File: src/rtl/rv32i_pkg.sv
// Shared RV32I encodings: ALU operation codes, base opcodes, control states,
// instruction classes and the PC / write-back select values.
package rv32i_pkg;

    typedef enum logic [4:0] {
        ALU_LUI   = 5'd0,
        ALU_AUIPC = 5'd1,
        ALU_ADD   = 5'd2,
        ALU_BEQ   = 5'd3,
        ALU_BNE   = 5'd4,
        ALU_BLT   = 5'd5,
        ALU_BGE   = 5'd6,
        ALU_BLTU  = 5'd7,
        ALU_BGEU  = 5'd8,
        ALU_SLT   = 5'd9,
        ALU_SLTU  = 5'd10,
        ALU_XOR   = 5'd11,
        ALU_OR    = 5'd12,
        ALU_AND   = 5'd13,
        ALU_SLL   = 5'd14,
        ALU_SRL   = 5'd15,
        ALU_SRA   = 5'd16,
        ALU_SUB   = 5'd17,
        ALU_NOP   = 5'd18
    } alu_op_e;

    localparam logic [6:0] OPC_LOAD   = 7'b0000011;
    localparam logic [6:0] OPC_FENCE  = 7'b0001111;
    localparam logic [6:0] OPC_OP_IMM = 7'b0010011;
    localparam logic [6:0] OPC_AUIPC  = 7'b0010111;
    localparam logic [6:0] OPC_STORE  = 7'b0100011;
    localparam logic [6:0] OPC_OP     = 7'b0110011;
    localparam logic [6:0] OPC_LUI    = 7'b0110111;
    localparam logic [6:0] OPC_BRANCH = 7'b1100011;
    localparam logic [6:0] OPC_JALR   = 7'b1100111;
    localparam logic [6:0] OPC_JAL    = 7'b1101111;
    localparam logic [6:0] OPC_SYSTEM = 7'b1110011;

    typedef enum logic [2:0] {
        S_FETCH     = 3'd0,
        S_DECODE    = 3'd1,
        S_EXECUTE   = 3'd2,
        S_MEMORY    = 3'd3,
        S_WRITEBACK = 3'd4,
        S_TRAP      = 3'd5
    } state_e;

    // CL_ALU covers everything that writes alu_out back: OP, OP-IMM, LUI, AUIPC.
    typedef enum logic [2:0] {
        CL_ALU, CL_JUMP, CL_BRANCH, CL_LOAD, CL_STORE, CL_NOP
    } instr_class_e;

    localparam logic [1:0] PC_SEL_SEQ    = 2'd0;
    localparam logic [1:0] PC_SEL_BRANCH = 2'd1;
    localparam logic [1:0] PC_SEL_JUMP   = 2'd2;

    localparam logic [1:0] WB_SEL_ALU  = 2'd0;
    localparam logic [1:0] WB_SEL_LOAD = 2'd1;
    localparam logic [1:0] WB_SEL_LINK = 2'd2;

    // Register and immediate arithmetic share one table; only the register form has SUB.
    function automatic alu_op_e arith_alu_op(input logic [2:0] funct3,
                                             input logic       is_reg,
                                             input logic       funct7_5);
        alu_op_e op;
        case (funct3)
            3'b000:  op = (is_reg && funct7_5) ? ALU_SUB : ALU_ADD;
            3'b001:  op = ALU_SLL;
            3'b010:  op = ALU_SLT;
            3'b011:  op = ALU_SLTU;
            3'b100:  op = ALU_XOR;
            3'b101:  op = funct7_5 ? ALU_SRA : ALU_SRL;
            3'b110:  op = ALU_OR;
            default: op = ALU_AND;
        endcase
        return op;
    endfunction

endpackage

File: src/rtl/alu_op_decode.sv
// Combinational RV32I decode: ALU operation, operand selects, instruction class
// and legality from a raw instruction word.
module alu_op_decode
    import rv32i_pkg::*;
(
    input  logic [31:0]  instr,
    output alu_op_e      alu_op,
    output logic         src1_sel,
    output logic         src2_sel,
    output instr_class_e iclass,
    output logic         legal
);

    logic [6:0] opcode;
    logic [2:0] funct3;
    logic       funct7_5;
    logic       unused_bits;

    assign opcode      = instr[6:0];
    assign funct3      = instr[14:12];
    assign funct7_5    = instr[30];
    assign unused_bits = ^{instr[31], instr[29:15], instr[11:7]};

    // NOTE: every output gets a default before the case so no path can infer a latch.
    always_comb begin
        alu_op   = ALU_NOP;
        src1_sel = 1'b0;
        src2_sel = (opcode != OPC_OP);
        iclass   = CL_NOP;
        legal    = 1'b1;
        case (opcode)
            OPC_OP: begin
                alu_op = arith_alu_op(funct3, 1'b1, funct7_5);
                iclass = CL_ALU;
            end
            OPC_OP_IMM: begin
                alu_op = arith_alu_op(funct3, 1'b0, funct7_5);
                iclass = CL_ALU;
            end
            OPC_LUI: begin
                alu_op = ALU_LUI;
                iclass = CL_ALU;
            end
            OPC_AUIPC: begin
                alu_op   = ALU_AUIPC;
                src1_sel = 1'b1;
                iclass   = CL_ALU;
            end
            OPC_JAL: begin
                alu_op   = ALU_ADD;
                src1_sel = 1'b1;
                iclass   = CL_JUMP;
            end
            OPC_JALR: begin
                alu_op = ALU_ADD;
                iclass = CL_JUMP;
            end
            OPC_LOAD: begin
                alu_op = ALU_ADD;
                iclass = CL_LOAD;
            end
            OPC_STORE: begin
                alu_op = ALU_ADD;
                iclass = CL_STORE;
            end
            OPC_BRANCH: begin
                iclass = CL_BRANCH;
                case (funct3)
                    3'b000: alu_op = ALU_BEQ;
                    3'b001: alu_op = ALU_BNE;
                    3'b100: alu_op = ALU_BLT;
                    3'b101: alu_op = ALU_BGE;
                    3'b110: alu_op = ALU_BLTU;
                    3'b111: alu_op = ALU_BGEU;
                    default: begin
                        iclass = CL_NOP;
                        legal  = 1'b0;
                    end
                endcase
            end
            OPC_FENCE, OPC_SYSTEM: iclass = CL_NOP;
            default: legal = 1'b0;
        endcase
    end

endmodule

File: src/rtl/rv32i_control_fsm.sv
// Multi-cycle RV32I control unit: FETCH/DECODE/EXECUTE/MEMORY/WRITEBACK sequencing
// with an optional halting TRAP state for illegal instructions.
module rv32i_control_fsm
    import rv32i_pkg::*;
#(
    parameter bit ILLEGAL_HALT = 1'b1
) (
    input  logic        clk,
    input  logic        rst,
    input  logic [31:0] instr,
    input  logic        zero,
    input  logic        mem_ready,
    output logic [4:0]  ALU_op,
    output logic        ir_write,
    output logic        pc_write,
    output logic        reg_write,
    output logic        mem_read,
    output logic        mem_write,
    output logic        imem_req,
    output logic        trap,
    output logic        src1_sel,
    output logic        src2_sel,
    output logic [1:0]  pc_sel,
    output logic [1:0]  wb_sel,
    output logic [2:0]  state
);

    state_e       state_q, state_d;
    logic [31:0]  ir_q, ir_d;
    alu_op_e      alu_op_q, alu_op_d;
    logic         src1_q, src1_d;
    logic         src2_q, src2_d;
    instr_class_e iclass_q, iclass_d;

    alu_op_e      dec_alu_op;
    logic         dec_src1, dec_src2, dec_legal;
    instr_class_e dec_iclass;

    alu_op_decode u_decode (
        .instr    (ir_q),
        .alu_op   (dec_alu_op),
        .src1_sel (dec_src1),
        .src2_sel (dec_src2),
        .iclass   (dec_iclass),
        .legal    (dec_legal)
    );

    always_comb begin
        ir_d     = ir_q;
        alu_op_d = alu_op_q;
        src1_d   = src1_q;
        src2_d   = src2_q;
        iclass_d = iclass_q;
        if (state_q == S_FETCH && mem_ready) begin
            ir_d = instr;
        end
        if (state_q == S_DECODE) begin
            alu_op_d = dec_alu_op;
            src1_d   = dec_src1;
            src2_d   = dec_src2;
            iclass_d = dec_iclass;
        end
    end

    always_comb begin
        state_d   = state_q;
        ir_write  = 1'b0;
        pc_write  = 1'b0;
        reg_write = 1'b0;
        mem_read  = 1'b0;
        mem_write = 1'b0;
        imem_req  = 1'b0;
        trap      = 1'b0;
        pc_sel    = PC_SEL_SEQ;
        wb_sel    = WB_SEL_ALU;
        case (state_q)
            S_FETCH: begin
                // Reset also parks the FSM here, so the fetch outputs stay quiet until rst drops.
                if (!rst) begin
                    imem_req = 1'b1;
                    if (mem_ready) begin
                        ir_write = 1'b1;
                        state_d  = S_DECODE;
                    end
                end
            end
            S_DECODE: begin
                state_d = (!dec_legal && ILLEGAL_HALT) ? S_TRAP : S_EXECUTE;
            end
            S_EXECUTE: begin
                case (iclass_q)
                    CL_BRANCH: begin
                        pc_write = 1'b1;
                        pc_sel   = zero ? PC_SEL_BRANCH : PC_SEL_SEQ;
                        state_d  = S_FETCH;
                    end
                    CL_NOP: begin
                        pc_write = 1'b1;
                        state_d  = S_FETCH;
                    end
                    CL_LOAD, CL_STORE: state_d = S_MEMORY;
                    default:           state_d = S_WRITEBACK;
                endcase
            end
            S_MEMORY: begin
                if (iclass_q == CL_LOAD) begin
                    mem_read = 1'b1;
                    if (mem_ready) state_d = S_WRITEBACK;
                end else begin
                    mem_write = 1'b1;
                    if (mem_ready) begin
                        pc_write = 1'b1;
                        state_d  = S_FETCH;
                    end
                end
            end
            S_WRITEBACK: begin
                reg_write = 1'b1;
                pc_write  = 1'b1;
                if (iclass_q == CL_LOAD) begin
                    wb_sel = WB_SEL_LOAD;
                end else if (iclass_q == CL_JUMP) begin
                    wb_sel = WB_SEL_LINK;
                    pc_sel = PC_SEL_JUMP;
                end
                state_d = S_FETCH;
            end
            S_TRAP: trap = 1'b1;
            default: state_d = S_FETCH;
        endcase
    end

    // NOTE: sequential state uses non-blocking assignments so every flop samples pre-edge values.
    always_ff @(posedge clk or posedge rst) begin
        if (rst) begin
            state_q  <= S_FETCH;
            alu_op_q <= ALU_NOP;
            src1_q   <= 1'b0;
            src2_q   <= 1'b0;
            iclass_q <= CL_NOP;
        end else begin
            state_q  <= state_d;
            alu_op_q <= alu_op_d;
            src1_q   <= src1_d;
            src2_q   <= src2_d;
            iclass_q <= iclass_d;
        end
    end

    // NOTE: the IR is pure datapath, always loaded in FETCH before use, so it carries no reset.
    always_ff @(posedge clk) begin
        ir_q <= ir_d;
    end

    assign ALU_op   = alu_op_q;
    assign src1_sel = src1_q;
    assign src2_sel = src2_q;
    assign state    = state_q;

endmodule
File: config.mk
export PLATFORM = ihp-sg13g2
export DESIGN_NAME = rv32i_control_fsm
export DESIGN_NICKNAME = d
export VERILOG_FILES = /design/src/rtl/rv32i_pkg.sv /design/src/rtl/alu_op_decode.sv /design/src/rtl/rv32i_control_fsm.sv
export SDC_FILE = /design/constraint.sdc
export NUM_CORES = 1
export LEC_CHECK = 0
export BUFFER_PORTS_ARGS = -buffer_cell sg13g2_buf_2
export CORE_ASPECT_RATIO = 1.2
export CORE_MARGIN = 20
export CORE_UTILIZATION = 40
export CTS_CLUSTER_SIZE = 8
export DETAILED_ROUTE_END_ITERATION = 8
export GPL_TIMING_DRIVEN = 0
export PLACE_DENSITY = 0.68
export SKIP_CTS_REPAIR_TIMING = 1
export SYNTH_ARGS = -nofsm -noshare
export SYNTH_HDL_FRONTEND = slang
export SYNTH_SLANG_ARGS = --single-unit
File: constraint.sdc
create_clock -name clk -period 1.1 [get_ports clk]
set_input_delay 0.22 -clock clk [delete_from_list [all_inputs] [get_ports clk]]
set_output_delay 0.22 -clock clk [all_outputs]
set_load 0.02 [all_outputs]
# Word-level counts from Yosys, hierarchy flattened
# Cells that the tools add are included.
# word_totals
ff_bits	44
input_bits	36
output_inout_bits	21
elab_cells	91
# classes
n_eq_ne	32
mux	40
bitwise	1
n_reduce_logical	12
# op_table
op	count
5-bit case mux with 7 select lines	2
5-bit case mux with 6 select lines	2
3-bit case mux with 5 select lines	2
7-bit equality test (second input constant)	4
3-bit equality test (second input constant)	8
7-bit by 6-bit equality test with 1-bit output (second input constant)	3
3-bit 2-to-1 mux	7
3-bit by 2-bit equality test with 1-bit output (second input constant)	6
1-bit 2-to-1 mux	17
7-bit by 5-bit equality test with 1-bit output (second input constant)	2
5-bit 2-to-1 mux	2
10-bit OR reduction	1
3-bit by 1-bit equality test with 1-bit output (second input constant)	3
2-bit 2-to-1 mux	4
2-bit OR reduction	4
4-bit OR reduction	2
7-bit by 2-bit equality test with 1-bit output (second input constant)	1
7-bit by 4-bit equality test with 1-bit output (second input constant)	1
7-bit by 6-bit inequality test with 1-bit output (second input constant)	1
3-bit zero test	2
2-bit inequality test (second input constant)	3
3-bit case mux with 2 select lines	1
6-bit OR reduction	1
2-bit case mux with 2 select lines	1
5 further kinds	5

# Longest topological paths before layout
# Gate-level depths: netlist (run 1).
# logic_depth
depth_word	6
mapped_depth	6
depth_no_buf	5

# Hierarchy
# A second synthesis (run 1) with hierarchy kept.
# hier_totals
hier_cells	222
area_unflattened_um2	4236.4
# by_module_without_submodules
module	instances	cells_each	area_per_inst_um2	seq_area_each_um2
rv32i_control_fsm	1	150	3541.6	2204.5
alu_op_decode	1	72	694.8	0.0

# Worst setup path after synthesis (run 1)
# No wires, ideal clock.
# synth_timing
path_type	reg-to-output
from	register state_q[0] (netlist: state[0])
to	output port ir_write
arrival_time_ns	1.010
required_time_ns	0.880
slack_ns	-0.130
stages_incl_launch_ff	4
n_path_buf	1
path_cell_list	dfrbpq_1 -> buf_1 -> nor4_1 -> and2_1
# synth_between
elab_chain_cells	2
# synth_lines
element	line_no	source
start, declared	rv32i_control_fsm.sv:28	state_e state_q, state_d;
start signal, assigned	rv32i_control_fsm.sv:142	state_q <= state_d;
3-bit zero test	rv32i_control_fsm.sv:76	case (state_q)
1-bit 2-to-1 mux	rv32i_control_fsm.sv:76	
end, declared	rv32i_control_fsm.sv:14	output logic ir_write,
# Every way passes these cells.

# Final worst setup path (run 1)
# layout_timing
from	register state_q[1] (netlist: state[1])
to	output port ir_write
# Same word-level chain as after synthesis.

==> results of run 1 <==
report_power, final:
part	total, uW	switching (uW)	internal [uW]
logic	34.0	18.5	15.5
clock network	340	173	167
registers	1170	0	1170
total	1540	191	1350
layout by cell type (no fill, tap or decap):
cell,count
a22oi_1,5
nor3_2,6
a221oi_1,2
nand2_2,4
nand4_1,1
a21o_1,2
nor2b_2,2
nor3_1,7
or3_1,1
mux2_1,14
nand2b_2,1
and3_1,2
inv_1,10
tiehi,11
nand2_1,11
and2_1,3
or2_1,2
nand3_1,6
inv_2,3
a21oi_1,14
dfrbpq_2,7
buf_2,44
and4_1,1
nor2_1,8
buf_8,12
nor2_2,2
o21ai_1,21
buf_4,9
nor4_2,4
and4_2,1
nand2b_1,8
nor2b_1,5
nand3b_1,3
dfrbpq_1,17
buf_1,21
metrics by stage:
| stage | std cells | hold WS [ps] |
|---|---|---|
| floorplan | 197 | 262.3 |
| global placement | 232 | 271.5 |
| detailed placement | 246 | 275.0 |
| CTS | 251 | 211.4 |
| global route | 270 | 200.3 |
| finish | 270 | 218.4 |
cell families (layout without fill, tap and decap cells):
| family | count (synthesis) | in the layout | synth area share (%) |
|---|---|---|---|
| flip-flops | 24 | 24 | 41.73 |
| AO/OA/AOI/OAI | 44 | 44 | 15.13 |
| buffers and inverters | 26 | 99 | 7.084 |
| multiplexers | 14 | 14 | 9.015 |
| other | 1 | 11 | 0.2576 |
| AND/OR/NAND/NOR | 78 | 78 | 26.79 |
worst max-delay path by stage:
stage                     depth (start not counted)   endpoint  slack (ps)
after floorplan                                   6  wb_sel[1]          20
after global routing                              6   ir_write        -180
final                                             6   ir_write        -120
after CTS                                         8  wb_sel[1]        -320
after detailed placement                          7    ir_q[1]        -180
after global placement                            6   pc_write          40
routing by layer:
| metal | GRT usage (%) | vias up | share of wire (%) |
|---|---|---|---|
| Metal5 | 0 | - | 0 |
| Metal4 | 0 | 0 | 1.7 |
| Metal3 | 7.333 | 20 | 40 |
| Metal2 | 13.82 | 706 | 59 |
| Metal1 | - | 830 | - |
area by class of cell:
cell class / count / area [um^2] / share of cell area (%)
repair buffers: 71 / 769.3 / 20.15
clock buffers: 5 / 72.58 / 1.901
plain buffers: 10 / 123.4 / 3.232
multi-input cells: 136 / 1508 / 39.50
tie cells: 11 / 79.83 / 2.091
flip-flops and latches: 24 / 1188 / 31.13
inverters: 13 / 76.20 / 1.996
sequential cells by signal (all words and copies together) (netlist names):
| signal | count |
|---|---|
| ALU_op | 5 |
| iclass_q | 3 |
| ir_q | 11 |
| src1_sel | 1 |
| state | 3 |
| src2_sel | 1 |
worst register-to-register path: stages, from the launching register on:
cell and delay (ps):
dfrbpq_2 190, buf_8 70, buf_8 80, nand2_2 90, buf_1 100, buf_1 80
o21ai_1 90, nand3_1 130, o21ai_1 120
==> results.cfg, run 1 <==
[detailed_routing]
avgViaCountPerCell = 5.763
drtIter0Drc = 67
drcViolationCount = 0
dr_total_vias = 1556
drt_pre_antenna_iters = 4
routedWlPerCell_um = 22.24
wl_um = 6005
metal2_length_um = 3529
wl_metal4_um = 101
ant_nets = 0
wl_metal3_um = 2373

[yosys]
synth.most_common_cell = dfrbpq_1
synth-seq-cells = 24
ys.warnings.count = 1
synth.distinct_cells = 32
yosysTopAreaCellShare_pct = 41.73
synth_area_per_cell_um2 = 15.07
netlist_top_cells_count = 24 x dfrbpq_1, 21 x o21ai_1, 14 x a21oi_1, 14 x mux2_1
ys_seq_area_share_pct = 41.73
syn_inst = 187
syn_area_um2 = 2818
ys_top_cells_by_area = dfrbpq_1 42%, mux2_1 9.0%, o21ai_1 6.8%, a21oi_1 4.5%, nor3_1 3.5%
synth_flop_cell = dfrbpq_1
synth_top_area_cell = dfrbpq_1

[clock_network]
htreeDepth = 2
clock-sinks = 24
clock_path_buffers = 2
insertion_delay_ps = 190
clkTransAtPathRegs_ps = 40
root_buffer = buf_4
cts_buffers = 5
cts_tree = done

[run_status]
status = finished with violations
violations = negative setup slack

[sta]
slew_viol_final = 0
tightestPinTransition_ps = 246.0
tns_ps = -579.7
hold_violations = 0
max_freq_mhz = 816.9
drv_fanout = 0
fin_skew_ps = 1.092
post-route-min-period_ps = 1224
setup_slack_ps = -124.2
slew_headroom_pct = 90.19
setup_viol = 8
period_share_pct = 111.3
rsz0062_at_grt = true

[place]
io_buffers = 35
dpl-instance-area_um2 = 3337
pre_cts_ws_ps = -177.8
gp_congestion = 0.4814
dp_hpwl_um = 4354

[critical_path]
cpPeakStageDelay_ps = 200
r2r_end = src1_sel
critical_path.startpoint = state[1]
critPathCaptureType = output port
rrSetupSlack_ps = 10
r2r_start = ir_q[6]
worstRegToRegCells = 8
cp.required_ps = 880
crit_chain = buf_8 -> buf_2 -> buf_8 -> nor4_2 -> and2_1 -> buf_8
critPathArrivalTime_ps = 1000
path_delay_family = buffers and inverters
cpMostUsedCell = buf_8
start_kind = flip-flop
critPathBufInv = 4
worst-setup-path-type = reg -> out
path_max_fanout = 5
slowest_stage = dfrbpq_2

[finish]
post-route-util_pct = 57.53
antenna_cells = 0
drive_above_1_share_pct = 35.19
fin_area_um2 = 3818
nets = 308
fillers = 374
area_growth_pct = 35.48

[global_routing]
grt_pass1_wl_um = 8820
grt-ovfl-total = 0
grt_usage_pct = 5.072
grt_max_degree = 9
grt_pass1_vias = 1452
antenna_found_initial = 0

[min_path]
worstHoldStart = instr[3]
min_to = ir_q[3]
min_path_type = in -> reg
hold_depth = 2

[floorplanning]
coreArea_um2 = 6635
tap_cells = 0
start_util_pct = 42.47
io_pins = 57
row_count = 23
dieWidth_um = 116.6
die_y_um = 131.9
die_area_um2 = 15390

[run]
drv_cap = 0

[pwr]
leakage_uw = 0.2005
finalPower_uw = 1542
vdd_drop_max_uv = 7579
p_per_area_nw_per_um2 = 403.9
(Power assumes the default switching activity.)
==> inputs of run 2 (changes only) <==
- ABC_AREA: default -> 1
- PLACE_DENSITY: 0.68 -> 0.69
==> run 2 against run 1 <==
Net effect: the run still ends with negative setup slack unresolved; total power rose to 2.7 times the previous value; die area down 3.7%; via count decreased by 2.2%; global-route usage shrank 0.26 points; core utilization is 1.9 points higher; register-to-register slack worse by 20 ps; clock skew increased by 3.6 ps; final area is 4.3% lower; first-iteration DRC count down 25%; critical path type unchanged; combinational power rose to 51 times the previous value.
==> results.cfg, run 2 <==
[detailed_routing]
drtIter0Drc = 50
routedWlPerCell_um = 19.17
avgViaCountPerCell = 5.245
dr_total_vias = 1521
ant_nets = 0
drcViolationCount = 0
drt_pre_antenna_iters = 4
wl_um = 5560

[clock_network]
cts_tree = done
cts_buffers = 5
htreeDepth = 2
insertion_delay_ps = 190
root_buffer = buf_4
clock-sinks = 24
clkTransAtPathRegs_ps = 50
clock_path_buffers = 2

[yosys]
synth.most_common_cell = nand2_1
syn_inst = 205
synth_compound_area_share_pct = 9.253
synth-xor-area-share_pct = 0
synth-simple-area-share_pct = 35.47
synthMuxAreaShare_pct = 2.723
synth_top_area_cell = dfrbpq_1
ys_top_cells_by_area = dfrbpq_1 44%, nand2_1 10%, nor2_1 8.7%, nand3_1 6.5%, inv_1 6.1%
synth_area_per_cell_um2 = 13.00
ys.warnings.count = 1
syn_area_um2 = 2665
yosysTopAreaCellShare_pct = 44.11
netlist_top_cells_count = 37 x nand2_1, 32 x nor2_1, 30 x inv_1, 24 x dfrbpq_1, 19 x nand3_1
synth_comb_area_leader = simple AND/OR/NAND/NOR gates
synth.distinct_cells = 26
synth-seq-cells = 24
ys_seq_area_share_pct = 44.11
synth_flop_cell = dfrbpq_1

[sta]
slew_headroom_pct = 92.95
setup_slack_ps = -198.4
max_freq_mhz = 770.2
post-route-min-period_ps = 1298
tns_ps = -1168
fin_skew_ps = 4.734
hold_violations = 0
period_share_pct = 118.0
drv_fanout = 0
rsz0062_at_grt = true
slew_viol_final = 0
setup_viol = 11
tightestPinTransition_ps = 176.9

[pwr]
vdd_drop_max_uv = 9403
p_per_area_nw_per_um2 = 1120
leakage_uw = 0.1752

[finish]
final_cell_mix = 37 x buf_2, 36 x nand2_1, 28 x buf_1, 27 x nor2_1, 26 x inv_1
regArea_um2 = 1185
final_common_cell = buf_2
largest_reg_flops = 11
nets = 328
drive_above_1_share_pct = 27.93
layout.cells.non_filler = 290
antenna_cells = 0
fillers = 352
multi_input_area_um2 = 1339
area_growth_pct = 37.10
regMostFlops = ir_q

[run]
drv_cap = 0

[critical_path]
cp.required_ps = 880
critPathCaptureType = output port
path_max_fanout = 5
critPathArrivalTime_ps = 1080
worst-setup-path-type = reg -> out
start_kind = flip-flop

[floorplanning]
dieWidth_um = 114.5
tap_cells = 0
coreArea_um2 = 6147
io_pins = 57
start_util_pct = 43.36
die_area_um2 = 14820
row_count = 22
die_y_um = 129.4

[global_routing]
grt-ovfl-total = 0
grt_max_degree = 9
grt_pass1_wl_um = 7704
antenna_found_initial = 0
grt_usage_pct = 4.808
grt_pass1_vias = 1399

[place]
placed_cells = 256
gp_congestion = 0.4731
pre_cts_ws_ps = -332.9
dp_hpwl_um = 4076
io_buffers = 35

[min_path]
min_path_type = in -> reg

[run_status]
violations = negative setup slack
status = finished with violations
[run 2: cell types whose count changed after synthesis, sizes merged, moves of 6 or more]
cell	before	now
inv	13	32
nand2b	9	2
nand2	15	38
nor2b	7	1
nand3	6	19
o21ai	21	7
buf	13	4
mux2	14	4
nor2	10	34
[run 2: worst paths after layout]
kind | start | end | slack (ps) | depth (start not counted)
hold / removal | instr[12] | ir_q[12] | 200 | 3
setup / recovery | state[1] | pc_write | -200 | 9
min in group asynchronous | rst | state[2] | 450 | 3
max in group asynchronous | rst | ALU_op[2] | 590 | 3
hold reg to reg | ir_q[3] | ir_q[3] | 290 | 2
setup reg to reg | ir_q[3] | ALU_op[1] | -10 | 10
[run 2: through the flow]
| step | hold slack (ps) | utilization (%) | power (uW) | cell area (um^2) |
|---|---|---|---|---|
| 2_1_floorplan | 271.1 | - | 2935 | 2752 |
| 3_3_place_gp | 280.3 | 49.94 | 3347 | 3070 |
| 3_5_place_dp | 283.6 | 50.65 | 3393 | 3114 |
| 4_1_cts | 192.8 | 51.83 | 3745 | 3186 |
| 5_1_grt | 191.8 | 59.45 | 4350 | 3654 |
| 6_report | 199.3 | 59.45 | 4092 | 3654 |
[run 2: routing by layer]
metal   wire [um]  global-route usage, %
Metal2       3145                  12.31
Metal5          0                      0
Metal4        189                      0
Metal3       2224                  7.497
[run 2: cells by family after synthesis]
kind of cell / count (synthesis)
flip-flops: 24
buffers and inverters: 36
other: 1
multiplexers: 4
AND/OR/NAND/NOR: 114
AO/OA/AOI/OAI: 26
[run 2: power breakdown]
group	internal, uW	switching [uW]	total, uW
clock network	168	180	348
registers	1760	254	2010
logic	782	947	1730
total	2710	1380	4090
[run 2: final cells by class]
type / instances / share of cell area, %
Sequential cell: 24 / 32.42
Tie cell: 11 / 2.185
Multi-Input combinational cell: 144 / 36.64
Clock buffer: 5 / 1.986
Buffer: 4 / 2.085
Inverter: 32 / 5.263
Timing Repair Buffer: 70 / 19.41
[run 2: critical path: stages (launching register included)]
cell      delay, ps
dfrbpq_2        220
buf_1           100
buf_8            80
inv_4            30
nor3_2          130
inv_2            70
nor2_2           70
nand2_2          40
nand3_1          50
buf_2           110
==> inputs of run 3 (changes only) <==
- CELL_PAD_IN_SITES_DETAIL_PLACEMENT: default -> 1
- CELL_PAD_IN_SITES_GLOBAL_PLACEMENT: default -> 2
- CORE_UTILIZATION: 40 -> 30
- CTS_CLUSTER_DIAMETER: default -> 200
- PLACE_DENSITY: 0.69 -> 0.84
==> run 3 against run 2 <==
Net effect: the flow still finishes with violations (negative setup slack); total power up 0.65%; combinational power about the same; setup slack better by 28 ps; maximum frequency up 2.2%; hold slack better by 1.6 ps; die area up 22%; sequential power about the same; final cell count down 0.69%; clock skew down 2.4 ps; via count down 0.53%; highest routed layer unchanged.
==> results.cfg, run 3 (synthesized netlist as in run 2, its figures left out) <==
[run_status]
status = finished with violations
violations = negative setup slack

[finish]
final_common_cell = buf_2
regMostFlops = ir_q
antenna_cells = 0
layout.cells.non_filler = 288
area_growth_pct = 36.69
nets = 326
largest_reg_flops = 11
final_cell_mix = 39 x buf_2, 32 x nand2_1, 29 x nor2_1, 26 x inv_1, 24 x buf_1
drive_above_1_share_pct = 30.90

[critical_path]
critPathCaptureType = output port
path_max_fanout = 6
worstRegToRegCells = 11
critPathCapture = ir_write
rrSetupSlack_ps = -10
start_kind = flip-flop
crit_chain = inv_1 -> nand3_1 -> buf_2 -> buf_8 -> buf_16 -> buf_16 -> nor2_2 -> buf_8
r2r_end = ALU_op[1]
r2r_start = ir_q[12]
path_delay_family = buffers and inverters
critical_path.startpoint = state[2]
crit_cells = 8
slowest_stage = dfrbpq_2
cp.required_ps = 880
critPathArrivalTime_ps = 1050
cpPeakStageDelay_ps = 220
critPathBufInv = 6
worst-setup-path-type = reg -> out

[detailed_routing]
drt_pre_antenna_iters = 4
routedWlPerCell_um = 20.82
drtIter0Drc = 53
dr_total_vias = 1513
drcViolationCount = 0
wl_um = 5996
avgViaCountPerCell = 5.253
ant_nets = 0
wl_metal4_um = 69
wl_metal3_um = 2311
metal2_length_um = 3615

[clock_network]
clock_path_buffers = 2
cts_tree = done
htreeDepth = 2
cts_buffers = 5
clock-sinks = 24
root_buffer = buf_4
insertion_delay_ps = 190
clkTransAtPathRegs_ps = 50

[place]
io_buffers = 35
placed_cells = 256
dp_hpwl_um = 4651
pre_cts_ws_ps = -363.0
gp_congestion = 0.4801

[run]
drv_cap = 0

[sta]
setup_slack_ps = -170.7
fin_skew_ps = 2.312
slew_viol_final = 0
slew_headroom_pct = 90.34
tightestPinTransition_ps = 242.3
hold_violations = 0
drv_fanout = 0
post-route-min-period_ps = 1271
rsz0062_at_grt = true
setup_viol = 7
max_freq_mhz = 786.9
period_share_pct = 115.5

[floorplanning]
row_count = 26
die_area_um2 = 18060
coreArea_um2 = 8397
dieWidth_um = 126.0
start_util_pct = 31.74
die_y_um = 143.3
tap_cells = 0
io_pins = 57

[pwr]
comb_power_share_pct = 42.0
p_per_area_nw_per_um2 = 1130
clkPwrFrac_pct = 8.6
vdd_drop_max_uv = 7586
swShare_pct = 34.07
p_int_uw = 2715
seqPwrFrac_pct = 49.4
switching_power_uw = 1403
leakage_uw = 0.2845

[global_routing]
grt_usage_pct = 4.339
grt_pass1_wl_um = 8690
antenna_found_initial = 0
grt_pass1_vias = 1497
grt-ovfl-total = 0
grt_max_degree = 9

[min_path]
min_path_type = in -> reg
hold_depth = 3
[run 3: changes by cell type in the layout (fill, tap and decap cells not counted), moves of 4 or more]
cell / change
buf_1: -4
dfrbpq_1: -4
dfrbpq_2: +4
nand2_1: -4
nand2_2: +4
[run 3: area by class of cell]
type,count,area (um^2)
fillers,649,4754
multi-input cells,144,1344
flip-flops and latches,24,1192
repair buffers,68,689.5
inverters,32,188.7
tie cells,11,79.83
plain buffers,4,76.20
clock buffers,5,72.58
[run 3: how the worst min path moves through the flow]
stage,endpoint,slack (ps),from
final,ir_q[14],200,instr[14]
after global routing,ir_q[6],190,instr[6]
after CTS,ir_q[14],190,instr[14]
after detailed placement,ALU_op[3],280,ALU_op[3]
after global placement,ALU_op[3],280,ALU_op[3]
after floorplan,ALU_op[1],270,ALU_op[1]
[run 3: routing by layer]
layer | share of wire, % | GRT usage (%) | vias to the layer above
Metal1 | - | - | 841
Metal2 | 60 | 12.12 | 664
Metal3 | 39 | 6.077 | 8
Metal4 | 1.2 | 0 | 0
Metal5 | 0 | 0 | -
[run 3: per-stage QoR]
stage | total power, uW | TNS [ps] | util, % | hold WS, ps | cell area (um^2)
global placement | 3382 | -758.5 | 36.56 | 281.7 | 3070
floorplan | 2935 | 0 | - | 271.1 | 2752
global route | 4402 | -1489 | 43.39 | 194.3 | 3643
detailed placement | 3443 | -2635 | 37.08 | 280.1 | 3114
finish | 4119 | -595.6 | 43.39 | 200.9 | 3643
CTS | 3801 | -3489 | 37.94 | 194.7 | 3186
[run 3: power by group through the flow]
stage,Clock (uW),Combinational (uW),Sequential (uW)
after floorplan,0,911,2020
after global placement,0,1380,2000
after detailed placement,0,1430,2010
after CTS,365,1440,2000
after global routing,394,1930,2080
final,352,1730,2040
[run 3: worst register-to-register path, stage delays in order, from the launching register on]
cell,delay (ps)
dfrbpq_2,210
inv_2,70
nor2_1,50
inv_1,90
nand3_1,130
nand2_1,70
nor2_1,40
nor2_1,60
nand3_1,90
nor2_1,80
nand2_1,70
nand2_1,40
